===== config.mk =====
export PLATFORM = asap7
export DESIGN_NAME = fc_act_serializer
export DESIGN_NICKNAME = d
export VERILOG_FILES = /design/src/rtl/fc_act_serializer.sv
export SDC_FILE = /design/constraint.sdc
export NUM_CORES = 1
export LEC_CHECK = 0
export BUFFER_PORTS_ARGS = -buffer_cell BUFx2_ASAP7_75t_R
export CAP_MARGIN = 20
export CORE_AREA = 1 1 18.4 10
export CORNER = WC
export DETAILED_ROUTE_END_ITERATION = 6
export DIE_AREA = 0 0 19.4 11
export GPL_TIMING_DRIVEN = 0
export MAX_ROUTING_LAYER = M5
export PLACE_DENSITY = 0.88
export SYNTH_ARGS = -nofsm -noshare
export SYNTH_HDL_FRONTEND = slang
export SYNTH_SLANG_ARGS = --single-unit

===== constraint.sdc =====
# times in ps, capacitances in fF
create_clock -name clk -period 417 [get_ports clk]
set_clock_uncertainty 5 [all_clocks]
set_input_delay 20.85 -clock clk [delete_from_list [all_inputs] [get_ports clk]]
set_output_delay 20.85 -clock clk [all_outputs]
set_load 0.5 [all_outputs]

===== src/rtl/fc_act_serializer.sv =====
// Serializes an FC layer's accumulator vector into one saturated (optionally ReLU'd)
// activation per valid/ready beat; vectors arriving while busy are dropped and flagged.
module fc_act_serializer #(
  parameter int NUM_NEURONS = 8,
  parameter int ACC_WIDTH   = 32,
  parameter int DATA_WIDTH  = 8,
  parameter int RELU_EN     = 1,
  localparam int IW = (NUM_NEURONS > 1) ? $clog2(NUM_NEURONS) : 1
) (
  input  logic                                   clk,
  input  logic                                   rst_n,
  input  logic                                   vec_valid,
  input  logic [NUM_NEURONS-1:0][ACC_WIDTH-1:0]  vec_in,
  output logic                                   vec_ready,
  output logic                                   vec_drop,
  output logic                                   out_valid,
  input  logic                                   out_ready,
  output logic signed [DATA_WIDTH-1:0]           out_data,
  output logic [IW-1:0]                          out_index,
  output logic                                   out_last,
  output logic                                   out_sat
);

  localparam logic [IW-1:0] LAST_IDX = IW'(NUM_NEURONS - 1);
  localparam logic signed [ACC_WIDTH-1:0] MAX_V =
    {{(ACC_WIDTH-DATA_WIDTH+1){1'b0}}, {(DATA_WIDTH-1){1'b1}}};
  localparam logic signed [ACC_WIDTH-1:0] MIN_V =
    {{(ACC_WIDTH-DATA_WIDTH+1){1'b1}}, {(DATA_WIDTH-1){1'b0}}};

  typedef enum logic {IDLE, SEND} state_t;

  state_t              state_q, state_d;
  logic [IW-1:0]       idx_q, idx_d;
  logic                vec_drop_q;
  logic                at_last;
  logic                cap;
  logic [DATA_WIDTH:0] act_buf_p1 [NUM_NEURONS];

  // Packed result is {sat, data}: saturation flag travels with the clamped value.
  function automatic logic [DATA_WIDTH:0] saturate(input logic signed [ACC_WIDTH-1:0] x);
    logic signed [ACC_WIDTH-1:0] y;
    y = ((RELU_EN != 0) && (x < 0)) ? '0 : x;
    if (y > MAX_V)      return {1'b1, MAX_V[DATA_WIDTH-1:0]};
    else if (y < MIN_V) return {1'b1, MIN_V[DATA_WIDTH-1:0]};
    else                return {1'b0, y[DATA_WIDTH-1:0]};
  endfunction

  assign at_last   = (idx_q == LAST_IDX);
  assign out_valid = (state_q == SEND);
  assign vec_ready = (state_q == IDLE) || (out_valid && at_last && out_ready);
  assign cap       = vec_valid && vec_ready;

  assign out_index = idx_q;
  assign out_last  = out_valid && at_last;
  assign out_data  = out_valid ? $signed(act_buf_p1[idx_q][DATA_WIDTH-1:0]) : '0;
  assign out_sat   = out_valid ? act_buf_p1[idx_q][DATA_WIDTH] : 1'b0;
  assign vec_drop  = vec_drop_q;

  always_comb begin
    state_d = state_q;
    idx_d   = idx_q;
    case (state_q)
      IDLE: begin
        if (cap) begin
          state_d = SEND;
          idx_d   = '0;
        end
      end
      SEND: begin
        if (out_ready) begin
          if (at_last) begin
            state_d = cap ? SEND : IDLE;
            idx_d   = '0;
          end else begin
            idx_d = idx_q + 1'b1;
          end
        end
      end
      default: begin
        state_d = IDLE;
        idx_d   = '0;
      end
    endcase
  end

  always_ff @(posedge clk or negedge rst_n) begin
    if (!rst_n) begin
      state_q    <= IDLE;
      idx_q      <= '0;
      vec_drop_q <= 1'b0;
    end else begin
      state_q    <= state_d;
      idx_q      <= idx_d;
      vec_drop_q <= vec_valid && !vec_ready;
    end
  end

  // Stage p1: whole vector converted and captured in one cycle; data path carries no reset.
  always_ff @(posedge clk) begin
    if (cap) begin
      for (int i = 0; i < NUM_NEURONS; i++) begin
        act_buf_p1[i] <= saturate($signed(vec_in[i]));
      end
    end
  end

endmodule


==> flow_summary.toml, run 1 <==
[place]
io_buffer_count = 275
place_ws_ps = -42.3
place_congestion = 0.681
place_inst = 887
dp_hpwl_microns = 1680

[synthesis]
netlist.area_leader.share_pct = 29.5
yosys_warnings = 1
synth_simple_gate_area_share_pct = 29.1
syn_inst = 542
yosysUniqueCellTypes = 26
synth_xor_area_share_pct = 0.451
syn_area_per_cell_sq_um = 0.131
synth_seq_cells = 77
yosysSeqAreaShare_pct = 32.2
synth_adder_area_share_pct = 0
synth_compound_area_share_pct = 24.5
synth_area_leaders = "DFFHQNx1, AOI221x1, AND3x1"
yosysTopAreaCell = "DFFHQNx1"
synth_comb_area_leader = "simple AND/OR/NAND/NOR gates"
synth_area_sq_um = 71.1

[pwr]
ir_drop_mv = 4.48
power.total_w = 0.00113
p_per_area_mw_per_mm2 = 10500
power_leakage_nw = 1340

[worst_setup_path]
slowest_stage = "DFFASRHQNx1"
rrSetupSlack_ps = -70
path_class = "reg -> out"
critical_path_required_ps = 391
slowest_delay_ps = 115
path_cells = "BUFx6f, BUFx12f, NAND2x2, OA211x2, OR3x1, AND3x1, BUFx3"
cp_max_fo = 7
worstSetupStartpointType = "flop"
end_kind = "primary output"
worstPathArrival_ps = 476

[route]
drtIter0Drc = 151
routed_wirelength_microns = 2300
route.detailed.drc = 0
drt-vias-per-instance = 7.32
drt-wirelength-per-cell_microns = 2.28
ant_nets = 0
vias = 7386
dr.pass1.iters = 5

[status]
violations = "negative setup slack"
status = "complete, but fails checks"

[floorplanning]
die_y_microns = 11
initial_utilization_pct = 46.1
die_w_microns = 19.4
die_area_sq_um = 213
core_area_sq_um = 154
rows = 33
ios = 276

[grt]
track_usage_pct = 16.5
grt_pass1_wl_microns = 3460
overflow = 0
grt_pass1_vias = 7021
grt_max_degree = 14

[layout]
mostFrequentLayoutCell = "BUFx2"
syn_to_final_growth_pct = 51.8
final_nets = 1198
fill_cells = 709
layout_common_cells = "BUFx2, INVx1, DFFHQNx1"
antenna_cells = 0
fin_util_pct = 69.9
fin_cells = 1009
drive_gt1_share_pct = 53.9

[timing]
fin_ws_ps = -85.1
slew_viol_final = 0
clock.fmax_mhz = 1990
rsz0062_at_grt = "yes"
relSlewSlack_pct = 56.3
worst_pin_slew_ps = 140
setup_viol = 84
finalHoldViolations = 0
period_share_pct = 120
post-route-min-period_ps = 502
fin_tns_setup_ps = -4448

[clock_network]
cts_sinks = 77
cts_tree = "built"
numCtsBuffers = 9
ctsLongestPathBuffers = 2
clk_latency_ps = 93
cts.reportedPaths.clkPinSlew_ps = 35
cts-root-buf = "BUFx4"
h-tree-depth = 3

[worst_hold_path]
min_path_type = "in -> async"

[run]
max_cap_violations = 0
per-stage QoR:
step | hold WS [ps] | cell area (sq um)
finish | 2.25 | 108
floorplan | -12.4 | 71.3
global placement | 13.3 | 93.3
detailed placement | 13.5 | 93.3
CTS | 0.212 | 105
global route | 0.176 | 108
logic make-up after synthesis:
group | after synthesis
xor gates and xnor gates | 2
and+or+nand+nor | 207
DFF | 77
AOI/OAI and AO/OA | 107
buffers and inverters | 148
other | 1
registers in the layout, summed over array words and instances (netlist names):
name / flops
act_buf_p1: 72
out_index: 3
out_valid: 1
vec_drop: 1
final cells by class:
cell class / instances / area (sq um) / area share, %
Timing Repair Buffer: 390 / 31.3 / 29.0
Tie cell: 5 / 0.219 / 0.203
Buffer: 38 / 5.29 / 4.90
Tap cell: 66 / 1.92 / 1.78
Clock buffer: 15 / 2.62 / 2.43
Sequential cell: 77 / 22.9 / 21.2
Multi-Input combinational cell: 317 / 39.2 / 36.3
Inverter: 100 / 4.45 / 4.12
Clock inverter: 1 / 0.102 / 0.0945
worst paths after layout:
check	start	to	cells after the start
hold reg to reg	act_buf_p1[7][8]	act_buf_p1[7][8]	1
max in group asynchronous	rst_n	out_index[2]	5
setup reg to reg	out_index[0]	act_buf_p1[6][1]	9
hold / removal	rst_n	vec_drop	5
setup / recovery	out_index[0]	out_data[0]	7
min in group clk	vec_in[127]	act_buf_p1[3][8]	5
where the power goes:
group	internal (W)	total [W]	switching [W]
clock network	0.000101	0.000165	0.0000642
logic	0.000347	0.000589	0.000240
registers	0.000312	0.000376	0.0000642
total	0.000760	0.00113	0.000369
synth_stat cells:
| master | instances |
|---|---|
| XNOR2x2 | 2 |
| NAND2x1 | 37 |
| DFFASRHQNx1 | 5 |
| AND2x4 | 1 |
| OA211x2 | 36 |
| BUFx3 | 5 |
| OR4x1 | 24 |
| BUFx12f | 5 |
| OAI22x1 | 8 |
| AND3x4 | 8 |
| AO21x1 | 5 |
| AND2x2 | 6 |
| BUFx6f | 10 |
| DFFHQNx1 | 72 |
| INVx6 | 1 |
| BUFx2 | 28 |
| AOI221x1 | 56 |
| NOR2x1 | 6 |
| OR3x1 | 27 |
| TIEHIx1 | 1 |
| INVx1 | 99 |
| AO32x1 | 1 |
| OR5x1 | 24 |
| NOR3x1 | 8 |
| AND3x1 | 66 |
| OA21x2 | 1 |
metal layers:
| metal | global-route usage (%) | vias to the layer above | routed length (microns) |
|---|---|---|---|
| M7 | - | - | 0 |
| M6 | - | 0 | 0 |
| M5 | 4.41 | 0 | 131 |
| M4 | 4.80 | 166 | 348 |
| M3 | 21.5 | 762 | 918 |
| M2 | 31.6 | 3696 | 904 |
| M1 | - | 2762 | - |
worst max-delay path, delay by kind of cell (launching register included):
kind,cells,cell delay [ps]
AO/OA/AOI/OAI,1,59
AND/OR/NAND/NOR,3,87
buffers and inverters,3,114
flip-flops,1,115
what timing repair did:
action / 4_1_cts / 5_1_grt
gates resized for setup: 90 / 41
cloned: 14 / 4
hold buffers: 78 / 4
pin swaps: 20 / 17
setup endpoints to repair: 79 / 79
hold endpoints to repair: 70 / 4
setup buffers: 11 / 10
No activity file was read; power rests on OpenSTA's default activity.
==> run 2, diff against run 1 <==
ABC_AREA = 1   (was not set)
CORE_AREA = 1 1 18.9 10.2   (was 1 1 18.4 10)
DIE_AREA = 0 0 19.9 11.2   (was 0 0 19.4 11)
PLACE_DENSITY = 0.9   (was 0.88)
==> run 2 against run 1 <==
  * The flow still finishes with violations (negative setup slack)
  * Design area rose by 8.5%
  * Non-clock buffer count rose by 26
  * Worst setup slack better by 14 ps
  * Combinational power is 2% lower
  * Synthesized cell count increased by 19%
  * Die area rose by 4.4%
  * Sequential share of layout area decreased by 1.7 points
  * First-iteration DRC count down 2.0%
  * Largest cell class unchanged
==> flow_summary.toml, run 2 <==
[worst_setup_path]
rrSetupSlack_ps = -16
end_kind = "primary output"
path_class = "reg -> out"
path_cells = "BUFx6f, INVx6, NAND2x2, BUFx6f, OA21x2, OAI21x1, OAI21x1, NOR2x1, BUFx3"
worstPathArrival_ps = 462
critical_path_required_ps = 391
worst-path-stages = 9
worstSetupStartpointType = "flop"
r2r_cells = 7
slowest_stage = "DFFASRHQNx1"
cp_max_fo = 5
path_delay_family = "buffers and inverters"
path_buf_inv = 4
slowest_delay_ps = 98

[grt]
grt_pass1_wl_microns = 3940
grt_max_degree = 14
track_usage_pct = 18.3
grt_pass1_vias = 8137
overflow = 0

[synthesis]
yosysUniqueCellTypes = 22
yosysMostFrequentCell = "NOR2x1"
synth_seq_cells = 77
yosysSeqAreaShare_pct = 28.9
synth_area_sq_um = 79.2
yosys_warnings = 1
netlist.area_leader.share_pct = 26.5
syn_inst = 645
ys_async_sr_fraction_pct = 6.49
synth_area_leaders = "DFFHQNx1, NOR2x1, OAI21x1"
syn_area_per_cell_sq_um = 0.123
yosysTopAreaCell = "DFFHQNx1"
synth_common_cells = "NOR2x1, OAI21x1, NAND2x1, DFFHQNx1, AO21x1"
ys.flop_type = "DFFHQNx1"

[timing]
rsz0062_at_grt = "yes"
period_share_pct = 117
setup_viol = 49
fin_ws_ps = -70.7
clock.fmax_mhz = 2050
slew_viol_final = 0
finalHoldViolations = 0
post-route-min-period_ps = 488
relSlewSlack_pct = 42.9
worst_pin_slew_ps = 183
hold_slack_ps = 3.84

[route]
wl_m2_microns = 847
drtIter0Drc = 148
drt-vias-per-instance = 7.27
routed_wirelength_microns = 2900
drt-wirelength-per-cell_microns = 2.50
vias = 8424
dr_wl_m3_microns = 1360
dr.pass1.iters = 4
dr_wl_m4_microns = 415
route.detailed.drc = 0
ant_nets = 0

[floorplanning]
die_area_sq_um = 223
core_area_sq_um = 159
die_w_microns = 19.9
die_y_microns = 11.2
initial_utilization_pct = 49.7
ios = 276
rows = 33

[layout]
largest_reg_flops = 72
mostFrequentLayoutCell = "BUFx2"
stdcell_area_sq_um = 117
final_nets = 1347
fin_cells = 1158
syn_to_final_growth_pct = 47.9
drive_gt1_share_pct = 48.8
regMostFlops = "act_buf_p1"
antenna_cells = 0
layout_common_cells = "BUFx2, NOR2x1, OAI21x1"
fill_cells = 563

[clock_network]
h-tree-depth = 3
ctsLongestPathBuffers = 2
clk_latency_ps = 97
cts_sinks = 77
numCtsBuffers = 9
cts.reportedPaths.clkPinSlew_ps = 40
cts_tree = "built"
cts-root-buf = "BUFx4"

[pwr]
cellInternalPower_w = 0.000728
swShare_pct = 35.8
p_clk_share_pct = 15.3
ir_drop_mv = 4.19
combPwrFrac_pct = 50.6
p_switching_w = 0.000407
power_leakage_nw = 1320
p_per_area_mw_per_mm2 = 9700
seq_power_share_pct = 34.0

[worst_hold_path]
min_path_type = "in -> reg"
min_path_cells = 5

[status]
violations = "negative setup slack"
status = "complete, but fails checks"

[place]
place_congestion = 0.648
io_buffer_count = 274
place_inst = 989
dp_hpwl_microns = 1730
placed_area_sq_um = 101

[run]
max_cap_violations = 0
## run 2: cell count changes in the layout (fill, tap and decap cells not counted), moves of 32 or more
cell      delta
AND3x1      -57
AO21x1      +61
AOI221x1    -56
BUFx2       +49
INVx1       -65
NAND2x1     +43
NOR2x1     +138
NOR3x1      +48
OA211x2     -36
OA21x2      +32
OAI21x1     +82
## run 2: per-layer routing
| metal | up-vias | share of wire, % | GRT usage, % |
|---|---|---|---|
| M4 | 285 | 14 | 5.13 |
| M3 | 1034 | 47 | 28.8 |
| M2 | 4090 | 29 | 27.3 |
| M5 | 0 | 9.5 | 7.58 |
| M1 | 3015 | - | - |
| M7 | - | 0 | - |
| M6 | 0 | 0 | - |
## run 2: cells by family (layout without fill, tap and decap cells)
| group | count (synthesis) | after routing | synth area share [%] |
|---|---|---|---|
| and+or+nand+nor | 318 | 318 | 41.9 |
| AOI/OAI and AO/OA | 185 | 185 | 24.2 |
| DFF | 77 | 77 | 28.9 |
| buffers and inverters | 64 | 507 | 4.86 |
| other | 1 | 5 | 0.0553 |
## run 2: final cells by class
type	count	area [sq um]	share of cell area (%)
plain buffers	27	3.03	2.59
clock buffers	15	2.76	2.35
clock inverters	1	0.0729	0.0623
inverters	37	1.72	1.47
multi-input cells	503	52.8	45.1
flip-flops and latches	77	22.9	19.5
well taps	66	1.92	1.64
tie cells	5	0.219	0.187
repair buffers	427	31.7	27.1
## run 2: what timing repair did
action                                  CTS  global route
endpoints found under the hold margin    69            20
cloned                                    2             2
hold buffers                            123             4
endpoints found under the setup margin   84            74
setup buffers                            11            11
pin swaps                                10            17
gates resized for setup                  39            15
## run 2: final timing paths
check / from / end
max: out_index[0] / out_data[6]
min: vec_in[69] / act_buf_p1[2][5]
max reg2reg: out_index[1] / act_buf_p1[5][0]
min reg2reg: act_buf_p1[3][7] / act_buf_p1[3][7]
max in group asynchronous: rst_n / out_index[1]
min in group asynchronous: rst_n / out_index[2]
## run 2: power groups by stage
stage	Clock (W)	Sequential [W]	Combinational, W
CTS	0.000168	0.000378	0.000524
global placement	0	0.000385	0.000464
finish	0.000174	0.000386	0.000575
global route	0.000176	0.000388	0.000586
floorplan	0	0.000377	0.000362
detailed placement	0	0.000386	0.000472
## run 2: metrics by stage
stage	power (W)	util, %	setup WS [ps]	TNS, ps
4_1_cts	0.00107	72.4	-47.8	-397
3_5_place_dp	0.000858	63.6	-47.0	-1241
6_report	0.00114	73.5	-70.7	-702
3_3_place_gp	0.000849	63.6	-44.2	-943
5_1_grt	0.00115	73.5	-76.4	-1375
2_1_floorplan	0.000739	-	22.5	0
## run 2: worst min-delay path, stage by stage
cell     delay [ps]
BUFx2            23
BUFx2            26
BUFx2            28
NOR3x1           20
OAI21x1          15
==> run 3, diff against run 2 <==
CORE_AREA = 1 1 15.5 12.1   (was 1 1 18.9 10.2)
CTS_BUF_LIST = BUFx8_ASAP7_75t_R   (was not set)
DIE_AREA = 0 0 16.5 13.1   (was 0 0 19.9 11.2)
PLACE_DENSITY = 0.91   (was 0.9)
==> run 3 against run 2 <==
  * The flow still finishes with violations (negative setup slack)
  * Sequential power down 1%
  * Register-to-register slack worse by 12 ps
  * Final cell count shrank 5.2%
  * Count of clock-buffer cells in the layout shrank 4
  * Sequential share of layout area up 1.0 points
  * Design area down 5.0%
  * Non-clock buffer count fell by 74
  * Total power is 8.9% lower
  * Global-route usage shrank 3.1 points
  * Largest power group unchanged
  * Highest routed layer unchanged
==> flow_summary.toml, run 3 (synthesis gave the netlist of run 2 again) <==
[status]
status = "complete, but fails checks"
violations = "negative setup slack"

[layout]
fill_cells = 733
stdcell_area_sq_um = 111
final_nets = 1273
antenna_cells = 0
fin_cells = 1098
layout_common_cells = "BUFx2, NOR2x1, OAI21x1"
drive_gt1_share_pct = 45.0
largest_reg_flops = 72
regMostFlops = "act_buf_p1"
syn_to_final_growth_pct = 40.5
mostFrequentLayoutCell = "BUFx2"

[worst_setup_path]
worstPathArrival_ps = 429
critical_path_required_ps = 391
cp_max_fo = 6
path_class = "reg -> out"
end_kind = "primary output"
worstSetupStartpointType = "flop"

[clock_network]
cts.reportedPaths.clkPinSlew_ps = 24
numCtsBuffers = 9
cts_tree = "built"
cts_sinks = 77
h-tree-depth = 3
ctsLongestPathBuffers = 2
cts-root-buf = "BUFx8"
clk_latency_ps = 77

[pwr]
p_per_area_mw_per_mm2 = 9300
power_leakage_nw = 1220
ir_drop_mv = 3.48

[floorplanning]
rows = 40
die_y_microns = 13.1
die_w_microns = 16.5
die_area_sq_um = 216
initial_utilization_pct = 50.6
core_area_sq_um = 156
ios = 276

[grt]
track_usage_pct = 15.2
grt_pass1_vias = 6995
grt_pass1_wl_microns = 3200
overflow = 0
grt_max_degree = 13

[timing]
clock.fmax_mhz = 2200
fin_tns_setup_ps = -1560
period_share_pct = 109
worst_pin_slew_ps = 178
fin_ws_ps = -38.2
rsz0062_at_grt = "yes"
slew_viol_final = 0
finalHoldViolations = 0
setup_viol = 74
relSlewSlack_pct = 44.4
post-route-min-period_ps = 455

[route]
vias = 7026
dr.pass1.iters = 4
top_layer = "M5"
dr_wl_m3_microns = 862
drtIter0Drc = 103
drt-wirelength-per-cell_microns = 1.87
routed_wirelength_microns = 2050
drt-vias-per-instance = 6.40
route.detailed.drc = 0
ant_nets = 0
dr_wl_m4_microns = 322
wl_m2_microns = 736

[place]
dp_hpwl_microns = 1640
placed_area_sq_um = 102
place_congestion = 0.601
io_buffer_count = 274
place_inst = 1003

[worst_hold_path]
min_path_type = "in -> reg"

[run]
max_cap_violations = 0
## run 3: metal layers
layer	up-vias	track usage [%]
M3	577	21.3
M6	0	-
M1	2867	-
M7	-	-
M5	0	4.04
M4	156	5.44
M2	3426	26.6
## run 3: report_power, final
group | leakage (nW) | switching (W) | internal [W] | total [W]
Clock | 40.2 | 0.0000604 | 0.0000726 | 0.000133
Combinational | 947 | 0.000248 | 0.000272 | 0.000521
Sequential | 231 | 0.0000467 | 0.000334 | 0.000381
Total | 1220 | 0.000355 | 0.000679 | 0.00103
## run 3: critical path, cell delays in order, from the launching register on
cell         delay (ps)
DFFASRHQNx1          94
BUFx6f               40
INVx6                16
NAND2x2              30
BUFx6f               36
OA21x2               35
OAI21x1              21
OAI21x1              25
NOR2x1               21
BUFx3                29
## run 3: path summary, 6_finish.rpt
check	slack, ps	cells past startpoint	endpoint	startpoint
max in group asynchronous	366	5	out_index[1]	rst_n
worst max-delay path	-38	9	out_data[5]	out_index[0]
worst min-delay path	3	4	act_buf_p1[1][2]	vec_in[34]
worst max register to register	-28	7	act_buf_p1[5][1]	out_index[1]
worst min register to register	75	1	act_buf_p1[7][7]	act_buf_p1[7][7]
min in group asynchronous	21	5	vec_drop	rst_n
## run 3: final cells by class
cell class	instances	area, sq um	area share, %
Tap cell	80	2.33	2.10
Inverter	37	1.75	1.57
Clock buffer	11	1.92	1.73
Timing Repair Buffer	353	26.1	23.4
Tie cell	5	0.219	0.197
Buffer	27	2.93	2.63
Sequential cell	77	22.9	20.6
Clock inverter	5	0.306	0.275
Multi-Input combinational cell	503	52.8	47.5
## run 3: stage by stage
| stage | hold WS, ps | total power [W] | utilization [%] | setup slack (ps) |
|---|---|---|---|---|
| floorplan | -12.4 | 0.000739 | - | 22.5 |
| global placement | 12.8 | 0.000848 | 65.0 | -41.3 |
| detailed placement | 13.2 | 0.000856 | 65.0 | -45.9 |
| CTS | 2.74 | 0.00102 | 70.7 | -29.9 |
| global route | 1.50 | 0.00107 | 71.2 | -50.7 |
| finish | 2.76 | 0.00103 | 71.2 | -38.2 |
## run 3: repair_timing
item / 4_1_cts / 5_1_grt
cloned: 1 / 0
pin swaps: 13 / 5
resized for setup: 38 / 6
setup buffers: 13 / 3
hold buffers: 62 / 0
setup endpoints to repair: 82 / 82
hold endpoints to repair: 63 / 0
